[src/rtl/instr_fetch_unit_if.sv]
// instr_fetch_unit_if: imem read port plus decode-side valid/ready, redirect and halt signals
interface instr_fetch_unit_if #(
    parameter int ADDR_W = 32,
    parameter int DATA_W = 32
);
    logic [ADDR_W-1:0] imem_addr;
    logic              imem_rd;
    logic [DATA_W-1:0] imem_data;
    logic              redirect;
    logic [ADDR_W-1:0] redirect_pc;
    logic              halt;
    logic              if_valid;
    logic [DATA_W-1:0] if_instr;
    logic [ADDR_W-1:0] if_pc;
    logic              if_ready;
    modport master (
        output imem_addr, imem_rd, if_valid, if_instr, if_pc,
        input  imem_data, redirect, redirect_pc, halt, if_ready
    );
    modport slave (
        input  imem_addr, imem_rd, if_valid, if_instr, if_pc,
        output imem_data, redirect, redirect_pc, halt, if_ready
    );
endinterface

[src/rtl/instr_fetch_unit.sv]
// instr_fetch_unit: owns the PC, issues imem reads and buffers tagged words in a 2-entry queue.
// Define FETCH_PERF_EN to add saturating fetch/flush performance counters.
module instr_fetch_unit #(
    parameter int ADDR_W = 32,
    parameter int DATA_W = 32,
    parameter logic [ADDR_W-1:0] RESET_PC = '0
) (
    input logic clk,
    input logic rst,
    instr_fetch_unit_if.master bus
`ifdef FETCH_PERF_EN
    ,
    output logic [31:0] perf_fetch_cnt,
    output logic [15:0] perf_flush_cnt
`endif
);
    typedef enum logic {RUN, HALT} state_t;
    state_t state, state_next;
    logic [ADDR_W-1:0] pc, tag;
    logic inflight, issue, pop, push, room;
    logic [1:0] count, fill;
    logic [ADDR_W-1:0] q_pc [2];
    logic [DATA_W-1:0] q_instr [2];
    assign pop = bus.if_valid & bus.if_ready;
    assign push = inflight & ~bus.redirect;
    // Room counts the in-flight word, so the queue can never overflow.
    assign room = (3'(count) + 3'(inflight)) < (3'd2 + 3'(pop));
    assign fill = count - 2'(pop);
    assign bus.imem_addr = pc;
    assign bus.imem_rd = issue;
    assign bus.if_valid = count != 2'd0;
    assign bus.if_instr = q_instr[0];
    assign bus.if_pc = q_pc[0];
    always_ff @(posedge clk) begin
        if (rst) state <= RUN;
        else state <= state_next;
    end
    always_comb begin
        state_next = bus.halt ? HALT : RUN;
    end
    always_comb begin
        issue = (state == RUN) & ~bus.halt & ~bus.redirect & ~rst & room;
    end
    always_ff @(posedge clk) begin
        if (rst) begin
            pc <= RESET_PC;
            tag <= '0;
            inflight <= 1'b0;
            count <= 2'd0;
            q_pc[0] <= '0;
            q_pc[1] <= '0;
            q_instr[0] <= '0;
            q_instr[1] <= '0;
        end else begin
            inflight <= issue;
            if (issue) begin
                tag <= pc;
                pc <= pc + ADDR_W'(1);
            end
            if (bus.redirect) begin
                pc <= bus.redirect_pc;
                count <= 2'd0;
            end else begin
                if (pop) begin
                    q_pc[0] <= q_pc[1];
                    q_instr[0] <= q_instr[1];
                end
                // Written after the shift so a simultaneous push into slot 0 wins.
                if (push) begin
                    q_pc[fill[0]] <= tag;
                    q_instr[fill[0]] <= bus.imem_data;
                end
                count <= count - 2'(pop) + 2'(push);
            end
        end
    end
`ifdef FETCH_PERF_EN
    always_ff @(posedge clk) begin
        if (rst) begin
            perf_fetch_cnt <= '0;
            perf_flush_cnt <= '0;
        end else begin
            if (push && !(&perf_fetch_cnt)) perf_fetch_cnt <= perf_fetch_cnt + 32'd1;
            if (bus.redirect && !(&perf_flush_cnt)) perf_flush_cnt <= perf_flush_cnt + 16'd1;
        end
    end
`endif
endmodule
[src/flat_wrapper.sv]
// flat-port wrapper written by rule: the top's interface ports become plain ports
module instr_fetch_unit_flat 
#(
    parameter int ADDR_W = 32,
    parameter int DATA_W = 32,
    parameter logic [ADDR_W-1:0] RESET_PC = '0
)
  (clk, rst, bus_imem_addr, bus_imem_rd, bus_if_valid, bus_if_instr, bus_if_pc, bus_imem_data, bus_redirect, bus_redirect_pc, bus_halt, bus_if_ready);
  instr_fetch_unit_if #(.ADDR_W(ADDR_W), .DATA_W(DATA_W)) bus_i ();
  input logic clk;
  input logic rst;
  output wire logic [$bits(bus_i.imem_addr)-1:0] bus_imem_addr;
  output wire logic [$bits(bus_i.imem_rd)-1:0] bus_imem_rd;
  output wire logic [$bits(bus_i.if_valid)-1:0] bus_if_valid;
  output wire logic [$bits(bus_i.if_instr)-1:0] bus_if_instr;
  output wire logic [$bits(bus_i.if_pc)-1:0] bus_if_pc;
  input wire logic [$bits(bus_i.imem_data)-1:0] bus_imem_data;
  input wire logic [$bits(bus_i.redirect)-1:0] bus_redirect;
  input wire logic [$bits(bus_i.redirect_pc)-1:0] bus_redirect_pc;
  input wire logic [$bits(bus_i.halt)-1:0] bus_halt;
  input wire logic [$bits(bus_i.if_ready)-1:0] bus_if_ready;
  assign bus_imem_addr = bus_i.imem_addr;
  assign bus_imem_rd = bus_i.imem_rd;
  assign bus_if_valid = bus_i.if_valid;
  assign bus_if_instr = bus_i.if_instr;
  assign bus_if_pc = bus_i.if_pc;
  assign bus_i.imem_data = bus_imem_data;
  assign bus_i.redirect = bus_redirect;
  assign bus_i.redirect_pc = bus_redirect_pc;
  assign bus_i.halt = bus_halt;
  assign bus_i.if_ready = bus_if_ready;
  instr_fetch_unit #(.ADDR_W(ADDR_W), .DATA_W(DATA_W), .RESET_PC(RESET_PC)) u_core (.clk(clk), .rst(rst), .bus(bus_i));
endmodule
[config.mk]
export PLATFORM = asap7
export DESIGN_NAME = instr_fetch_unit_flat
export DESIGN_NICKNAME = d
export VERILOG_FILES = /design/src/rtl/instr_fetch_unit_if.sv /design/src/rtl/instr_fetch_unit.sv /design/src/flat_wrapper.sv
export SDC_FILE = /design/constraint.sdc
export NUM_CORES = 1
export LEC_CHECK = 0
export ABC_AREA = 1
export BUFFER_PORTS_ARGS = -buffer_cell BUFx2_ASAP7_75t_R
export CAP_MARGIN = 25
export CORE_MARGIN = 1
export CORE_UTILIZATION = 50
export CORNER = WC
export CTS_BUF_LIST = BUFx4_ASAP7_75t_R BUFx8_ASAP7_75t_R
export CTS_CLUSTER_SIZE = 14
export DETAILED_ROUTE_END_ITERATION = 8
export GPL_TIMING_DRIVEN = 0
export PLACE_DENSITY = 0.72
export SKIP_LAST_GASP = 1
export SLEW_MARGIN = 20
export SYNTH_ARGS = -nofsm -noshare
export SYNTH_HDL_FRONTEND = slang
export SYNTH_SLANG_ARGS = --single-unit
[constraint.sdc]
# times in ps, capacitances in fF
create_clock -name clk -period 990 [get_ports clk]
set_input_delay 49.5 -clock clk [delete_from_list [all_inputs] [get_ports clk]]
set_output_delay 49.5 -clock clk [all_outputs]
set_load 5 [all_outputs]
==> results_dict.tcl, run 1 <==
set metrics [dict create \
    m3WireLength_microns 1410 \
    power_dens_cells_nw_per_um2 1980 \
    start_kind "flop" \
    routed_wirelength_microns 2930 \
    gp_congestion 0.560 \
    hold_path_class "in -> reg" \
    route.m4.wl_microns 212 \
    clock-sinks 196 \
    cts_tree "built" \
    m2Wirelength_microns 1240 \
    reg2reg_setup_slack_ps 545 \
    initialDrtViolationCount 172 \
    clock_power_share_pct 31.8 \
    run_status "finished, final reports clean" \
    drt.antenna.violating_nets 0 \
    final_cell_mix "BUFx2 (315), INVx1 (205), DFFHQNx1 (196)" \
    worstReg2RegStart "u_core.bus.imem_addr[3]$_SDFFE_PP0P_" \
    cts_made_buffers 17 \
    antenna_cells_inserted 0 \
    ctsRootBufferMaster "BUFx4" \
    synthesized_area_sq_um 160 \
    initial_cell_density_of_the_core_pct 51.1 \
    synth.area.top_cells "DFFHQNx1 (36%), OAI21x1 (10%), NAND2x1 (9.2%)" \
    cp-startpoint "u_core.count[0]$_SDFF_PP0_" \
    critical_path_required_ps 941 \
    setup.worst_path.end "bus_imem_rd" \
    whs_ps 8.12 \
    buffer_ports.inserted 165 \
    grt_total_usage_pct 9.41 \
    syn_inst 1291 \
    cts_setup_buffers 0 \
    multiInputGateArea_sq_um 86.6 \
    synth_cell_types 27 \
    cts.reportedPaths.clkPinSlew_ps 30 \
    design.final.nets 1648 \
    synth_top_flop_cell "DFFHQNx1" \
    ff2ff_path_depth 9 \
    syn_nets 1360 \
    worstSetupPathDepth 6 \
    layout_commonest_cell "BUFx2" \
    slew_headroom_pct 65.8 \
    cp_max_fo 10 \
    clock.fmax_mhz 1770 \
    layout.area.seq_sq_um 57.2 \
    fillers 1711 \
    grt_pass1_wl_microns 4840 \
    max-clock-path-buffers 2 \
    worst_pin_slew_ps 109 \
    drive_gt1_share_pct 33.4 \
    final_standard_cell_count_with_taps_included_and_fillers_excluded 1719 \
    crit_arrival_ps 514 \
    layout_worst_path_cycle_share_pct 57.0 \
    min_period_ps 564 \
    drt-vias-per-instance 6.16 \
    synth_seq_cells 196 \
    critical-path-max-stage-delay_ps 109 \
    rsz_0062_raised_after_global_routing "false" \
    num_vias 10595 \
    placedCellCount 1586 \
    core_area_sq_um 313 \
    syn-mean-instance-area_sq_um 0.124 \
    floorplan.die_area_sq_um 395 \
    place_hpwl_microns 2300 \
    area_delta_synth_final_pct 17.3 \
    slew_violations 0 \
    swShare_pct 26.6 \
    critical-path-slowest-cell "DFFHQNx1" \
    first_pass_iters 4 \
    yosysTopAreaCellShare_pct 35.7 \
    holdPathStages 4 \
    grt_pass1_vias 10183 \
    power_frac_seq_pct 52.7 \
    ys_async_sr_fraction_pct 0 \
    p_total_uw 371 \
    internal-power_uw 270 \
    yosys_warnings 1 \
    cp_cell_sequence "AOI21x1 > INVx1 > NAND3x2 > INVx3 > BUFx3 > BUFx2" \
    floorplan.die.width_microns 19.9 \
    top_layer_in_use "M5" \
    irDropWorstVdd_mv 0.887 \
    finalSetupViolations 0 \
    chipHeight_microns 19.9 \
    criticalPathCategory "reg -> out" \
    ys_seq_area_share_pct 35.7 \
    hold_viol 0 \
    drv.max_cap_violation_count 0 \
    std_cell_rows 65 \
    power_switching_uw 98.6 \
    pin_count 167 \
    power.share.combinational_pct 15.5 \
    post-route-drc-count 0 \
    critical_path_buf_inv_count 4 \
    total_leakage_power_uw 2.49 \
    worst_skew_pair.late_latency_ps 119 \
    globalRouteOverflowTotal 0 \
    synth_top_cell_by_area "DFFHQNx1" \
    grt_start_max_net_pins 17 \
    setup.worst_path.end_class "output pin" \
    htree_levels 4 \
    clock-skew-final_ps 9.61 \
    reg2reg_to "u_core.bus.imem_addr[21]$_SDFFE_PP0P_" \
    worst_path_dominant_cell_family "buffers and inverters" \
    setup_total_negative_slack_ps 0 \
    route.detailed.wl_per_inst_microns 1.71 \
]
[worst min-delay path, cell delays in order]
cell and delay (ps):
BUFx3 32, AOI21x1 30, AOI21x1 23, AOI21x1 14
[what timing repair did]
| item | 4_1_cts | 5_1_grt |
|---|---|---|
| gates resized for setup | 0 | 0 |
| hold endpoints to repair | 98 | 0 |
| endpoints found under the setup margin | 0 | 0 |
| hold buffers | 104 | 0 |
[per-stage QoR]
stage               utilization, %  setup WS (ps)  area (sq um)
floorplan                        -            560           160
global placement              56.2            552           176
detailed placement            56.2            547           176
CTS                           59.9            419           187
global route                  59.9            404           187
finish                        59.9            426           187
[cells by family after synthesis]
logic type      share of synthesized area (%)
compound gates                           20.3
buf+inv                                  10.1
xor+xnor                                0.702
simple gates                             33.2
flops                                    35.7
[Yosys cell counts, types with 3 or more instances]
master,n
BUFx4f,8
AO31x2,3
AOI21x1,96
AOI22x1,3
BUFx6f,8
NAND2x2,25
NAND3x1,78
NAND2x1,168
AND3x1,5
AND2x2,107
OAI21x1,142
BUFx3,19
INVx1,205
NOR2x2,4
OR3x1,3
NOR2x1,123
BUFx2,46
DFFHQNx1,196
AO21x1,36
XOR2x2,7
[how the worst min path moves through the flow]
stage / slack, ps / to / from
2_1_floorplan: 58 / u_core.state$_SDFF_PP0_ / bus_halt
3_3_place_gp: 75 / u_core.q_instr[1][2]$_SDFFCE_PN0P_ / u_core.q_instr[1][2]$_SDFFCE_PN0P_
3_5_place_dp: 76 / u_core.q_instr[1][18]$_SDFFCE_PN0P_ / u_core.q_instr[1][18]$_SDFFCE_PN0P_
4_1_cts: 5 / u_core.bus.imem_addr[9]$_SDFFE_PP0P_ / bus_redirect
5_1_grt: 1 / u_core.bus.imem_addr[20]$_SDFFE_PP0P_ / bus_redirect_pc[20]
6_report: 8 / u_core.bus.imem_addr[9]$_SDFFE_PP0P_ / bus_redirect
[final cells by class]
class / instances / area share (%)
Clock buffer: 21 / 1.88
Multi-Input combinational cell: 808 / 46.2
Tap cell: 130 / 2.02
Buffer: 81 / 3.80
Timing Repair Buffer: 269 / 10.5
Inverter: 206 / 4.82
Sequential cell: 196 / 30.5
Clock inverter: 8 / 0.350
[power groups by stage]
stage | Combinational, uW | Clock, uW | Sequential [uW]
2_1_floorplan | 39.2 | 0 | 202
3_3_place_gp | 52.1 | 0 | 202
3_5_place_dp | 52.2 | 0 | 202
4_1_cts | 57.8 | 120 | 195
5_1_grt | 60.3 | 126 | 196
6_report | 57.4 | 118 | 195
[sequential cells by signal, indices dropped and copies added (netlist names)]
register / count
u_core.q_pc: 64
u_core.inflight: 1
u_core.state: 1
u_core.tag: 32
u_core.count: 2
u_core.q_instr: 64
u_core.bus.imem_addr: 32
[routing by layer]
layer | global-route usage, % | vias to the layer above
M6 | 0 | 0
M5 | 1.93 | 0
M2 | 22.3 | 5583
M7 | 0 | -
M4 | 2.28 | 81
M1 | - | 4548
M3 | 19.1 | 383
Note: power is estimated with default switching activity, not from simulation.
==> run 2: changes to the inputs <==
Settings changed: PLACE_DENSITY 0.72 to 0.75.
Clock period 990 ps to 510 ps, I/O delays scaled along.
==> results_dict.tcl, run 2 (synthesized netlist as in run 1, its figures left out) <==
set metrics [dict create \
    rsz_0062_raised_after_global_routing "false" \
    grt_pass1_vias 10999 \
    std_cell_rows 65 \
    slew_violations 0 \
    first_pass_iters 4 \
    run_status "finished, final reports clean" \
    antenna_cells_inserted 0 \
    layout_worst_path_cycle_share_pct 93.9 \
    worst_path_dominant_cell_family "buffers and inverters" \
    route.detailed.wl_per_inst_microns 1.71 \
    drv.max_cap_violation_count 0 \
    routed_wirelength_microns 3140 \
    post-route-drc-count 0 \
    max-clock-path-buffers 2 \
    hold_viol 0 \
    initial_cell_density_of_the_core_pct 51.1 \
    grt_pass1_wl_microns 5140 \
    m3WireLength_microns 1560 \
    final_cell_mix "BUFx2 (423), INVx1 (205), DFFHQNx1 (196)" \
    drt-vias-per-instance 6.17 \
    area_delta_synth_final_pct 22.9 \
    critical-path-slowest-cell "DFFHQNx1" \
    crit_arrival_ps 575 \
    setup_total_negative_slack_ps 0 \
    cp_cell_sequence "BUFx2 > NAND2x2 > AND2x2 > AO21x2 > OR2x2 > BUFx4f > BUFx3 > NOR2x1 > BUFx2 > OAI21x1" \
    ctsRootBufferMaster "BUFx4" \
    place_hpwl_microns 2330 \
    grt_total_usage_pct 10.0 \
    slew_headroom_pct 65.1 \
    start_kind "flop" \
    chipHeight_microns 19.9 \
    drt.antenna.violating_nets 0 \
    reg.largest.list "u_core.q_instr: 64 flops, u_core.q_pc: 64 flops" \
    grt_start_max_net_pins 19 \
    min_period_ps 479 \
    drive_gt1_share_pct 37.7 \
    worst_skew_pair.late_latency_ps 122 \
    critical_path_required_ps 606 \
    critical-path-max-stage-delay_ps 98 \
    design.final.nets 1755 \
    setup.worst_path.end_class "flop" \
    critical-path-top-cell-by-count "BUFx2" \
    clock-skew-final_ps 10.1 \
    clock.fmax_mhz 2090 \
    cts_made_buffers 17 \
    layout_commonest_cell "BUFx2" \
    core_area_sq_um 313 \
    critical_path_buf_inv_count 4 \
    finalSetupViolations 0 \
    floorplan.die.width_microns 19.9 \
    final_core_utilization_pct 62.8 \
    total_leakage_power_uw 2.63 \
    initialDrtViolationCount 170 \
    htree_levels 4 \
    worst_pin_slew_ps 112 \
    irDropWorstVdd_mv 1.94 \
    gp_congestion 0.553 \
    m2Wirelength_microns 1240 \
    groute.layer.m4.usage_pct 2.66 \
    globalRouteOverflowTotal 0 \
    buffer_ports.inserted 165 \
    pin_count 167 \
    cts_tree "built" \
    num_vias 11277 \
    clock-sinks 196 \
    route.m4.wl_microns 260 \
    floorplan.die_area_sq_um 395 \
    power_dens_cells_nw_per_um2 3740 \
    criticalPathCategory "reg -> reg" \
    cp_max_fo 10 \
    hold_path_class "in -> reg" \
    cts.reportedPaths.clkPinSlew_ps 31 \
    whs_ps 8.02 \
    m3_usage_in_global_routing_pct 21.0 \
    top_usage_layer "M2" \
    gr-usage-m2_pct 22.7 \
]
[run 2: metal layers]
metal	vias up	part of all wire, %
M7	-	0
M5	0	2.5
M2	5957	40
M3	474	50
M6	0	0
M1	4765	-
M4	81	8.3
[run 2: through the flow]
step / instances / setup WS [ps] / total power, uW / cell area (sq um)
global route: 1829 / 11.4 / 754 / 197
detailed placement: 1586 / 67.8 / 492 / 176
global placement: 1586 / 71.4 / 491 / 176
floorplan: 1291 / 80.3 / 466 / 160
finish: 1829 / 31.2 / 735 / 197
CTS: 1829 / 4.31 / 738 / 197
[run 2: power breakdown]
group          switching (uW)  leakage (uW)  total [uW]  internal, uW
Clock                     137        0.0790         238           100
Sequential               6.94         0.507         378           371
Combinational            67.8          2.04         118          48.4
Total                     212          2.63         735           520
[run 2: worst paths after layout]
kind / depth (start not counted) / slack [ps] / startpoint / to
max reg2reg: 10 / 31 / u_core.count[0]$_SDFF_PP0_ / u_core.q_instr[0][3]$_DFFE_PP_
min: 5 / 8 / rst / u_core.tag[2]$_SDFFE_PP0P_
min reg2reg: 1 / 75 / u_core.q_instr[1][19]$_SDFFCE_PN0P_ / u_core.q_instr[1][19]$_SDFFCE_PN0P_
max: 10 / 31 / u_core.count[0]$_SDFF_PP0_ / u_core.q_instr[0][3]$_DFFE_PP_
[run 2: worst min-delay path: stages]
cell	delay (ps)
BUFx2	19
BUFx2	25
BUFx3	38
AO21x1	30
AOI21x1	12
[run 2: final cells by class]
cell class,instances,area (sq um)
timing repair buffer,377,27.5
multi-input combinational,808,86.6
tap,130,3.79
buffer,80,7.03
clock inverter,15,2.54
clock buffer,17,2.90
inverter,206,9.04
sequential,196,57.2
fill,1650,116
[run 2: timing repair]
action,in CTS,in global routing
resized for setup,0,0
setup buffers,2,1
endpoints found under the setup margin,1,1
pin swaps,1,0
endpoints found under the hold margin,105,0
hold buffers,209,0
gates cloned,0,0
==> run 3: changes to the inputs <==
Clock period 510 ps to 390 ps, I/O delays scaled along.
==> results_dict.tcl, run 3 (synthesized netlist as in run 1, its figures left out) <==
set metrics [dict create \
    core_area_sq_um 313 \
    gp_congestion 0.570 \
    drt.antenna.violating_nets 0 \
    drive_gt1_share_pct 42.6 \
    hold_path_class "in -> reg" \
    total_leakage_power_uw 3.11 \
    initial_cell_density_of_the_core_pct 51.1 \
    std_cell_rows 65 \
    worst_skew_pair.late_latency_ps 121 \
    critical-path-max-stage-delay_ps 97 \
    swShare_pct 27.8 \
    rsz_0062_raised_after_global_routing "true" \
    layout_commonest_cell "BUFx2" \
    final_core_utilization_pct 67.7 \
    setup.worst_path.end_class "flop" \
    post-route-drc-count 0 \
    num_vias 11530 \
    ctsRootBufferMaster "BUFx4" \
    criticalPathCategory "reg -> reg" \
    irDropWorstVdd_mv 2.29 \
    drt-vias-per-instance 6.13 \
    power.share.combinational_pct 18.1 \
    slew_headroom_pct 52.6 \
    drv.max_cap_violation_count 0 \
    clock_power_share_pct 30.9 \
    power_dens_cells_nw_per_um2 4570 \
    cts_made_buffers 17 \
    clock.fmax_mhz 2330 \
    setup_total_negative_slack_ps -4381 \
    m2Wirelength_microns 1260 \
    crit_arrival_ps 525 \
    initialDrtViolationCount 176 \
    place_hpwl_microns 2300 \
    dp_worst_setup_slack_ps -51.4 \
    worst_path_dominant_cell_family "buffers and inverters" \
    grt_total_usage_pct 10.2 \
    area_delta_synth_final_pct 32.4 \
    internal-power_uw 696 \
    route.detailed.wl_per_inst_microns 1.78 \
    start_kind "flop" \
    pin_count 167 \
    max-clock-path-buffers 2 \
    grt_pass1_vias 11025 \
    design.final.nets 1808 \
    power_frac_seq_pct 51.1 \
    routed_wirelength_microns 3340 \
    p_total_uw 968 \
    route.m4.wl_microns 296 \
    layout_worst_path_cycle_share_pct 110 \
    worst_pin_slew_ps 152 \
    htree_levels 4 \
    min_period_ps 430 \
    antenna_cells_inserted 0 \
    fin_ws_ps -40.0 \
    grt_pass1_wl_microns 5200 \
    m3WireLength_microns 1720 \
    fillers 1555 \
    critical-path-slowest-cell "DFFHQNx1" \
    chipHeight_microns 19.9 \
    critical_path_required_ps 485 \
    finalSetupViolations 171 \
    grt_start_max_net_pins 17 \
    reg.largest.list "u_core.q_instr: 64 flops, u_core.q_pc: 64 flops" \
    cp_max_fo 6 \
    power_switching_uw 269 \
    final_cell_mix "BUFx2 (411), INVx1 (203), DFFHQNx1 (196)" \
    violated_checks "setup timing" \
    buffer_ports.inserted 165 \
    floorplan.die.width_microns 19.9 \
    cts.reportedPaths.clkPinSlew_ps 34 \
    clock-skew-final_ps 10.9 \
    cts_tree "built" \
    floorplan.die_area_sq_um 395 \
    clock-sinks 196 \
    cp_cell_sequence "BUFx3 > NAND2x2 > AND2x2 > AO21x2 > OR2x6 > BUFx12f > BUFx4 > NOR2x1 > OAI21x1" \
    critical_path_buf_inv_count 3 \
    run_status "finished, violations left" \
    slew_violations 0 \
    hold_viol 0 \
    first_pass_iters 4 \
    globalRouteOverflowTotal 0 \
]
run 3: cell types whose count changed in the layout (fill, tap and decap cells not counted), sizes merged:
cell     previous run  this run
BUF               474       529
CKINVDC             5         0
INV               216       218
NAND2             193       194
run 3: through the flow:
step,cells,hold WS [ps],area [sq um]
finish,1882,5.41,212
global route,1882,-0.486,212
CTS,1851,0.814,206
detailed placement,1586,58.2,176
global placement,1586,57.0,176
floorplan,1291,27.7,161
run 3: per-layer routing:
layer / up-vias / part of all wire, % / global-route usage [%]
M6: 0 / 0 / 0
M5: 0 / 2.1 / 1.86
M1: 4865 / - / -
M4: 78 / 8.9 / 2.62
M3: 523 / 51 / 21.8
M2: 6064 / 38 / 23.0
M7: - / 0 / 0
run 3: worst min-delay path: cells and delay by family:
family	cells	cell delay [ps]
AO/OA/AOI/OAI	2	27
buffers and inverters	3	75
AND/OR/NAND/NOR	1	28
run 3: final cells by class:
class	count	area [sq um]	area share, %
Clock buffer	20	3.21	1.52
Clock inverter	12	1.01	0.475
Buffer	81	12.1	5.70
Multi-Input combinational cell	809	91.0	43.0
Sequential cell	196	57.2	27.0
Timing Repair Buffer	428	34.4	16.2
Inverter	206	9.10	4.30
Tap cell	130	3.79	1.79
run 3: path summary, 6_finish.rpt:
| path | startpoint | endpoint | slack (ps) | cells after the start |
|---|---|---|---|---|
| setup / recovery | u_core.count[0]$_SDFF_PP0_ | u_core.q_instr[0][28]$_DFFE_PP_ | -40 | 9 |
| hold / removal | bus_redirect_pc[11] | u_core.bus.imem_addr[11]$_SDFFE_PP0P_ | 5 | 6 |
| setup reg to reg | u_core.count[0]$_SDFF_PP0_ | u_core.q_instr[0][28]$_DFFE_PP_ | -40 | 9 |
| hold reg to reg | u_core.q_instr[1][1]$_SDFFCE_PN0P_ | u_core.q_instr[1][1]$_SDFFCE_PN0P_ | 75 | 1 |
run 3: timing repair:
action / CTS / global route
hold endpoints to repair: 105 / 6
hold buffers: 180 / 6
cloned: 11 / 9
pin swaps: 16 / 19
setup endpoints to repair: 192 / 194
setup buffers: 42 / 17
gates resized for setup: 153 / 70
run 3: power groups by stage:
| stage | clock [uW] | combinational [uW] | sequential [uW] |
|---|---|---|---|
| 5_1_grt | 316 | 183 | 494 |
| 2_1_floorplan | 0 | 97.6 | 511 |
| 3_5_place_dp | 0 | 130 | 513 |
| 4_1_cts | 303 | 166 | 494 |
| 6_report | 299 | 175 | 494 |
| 3_3_place_gp | 0 | 130 | 512 |
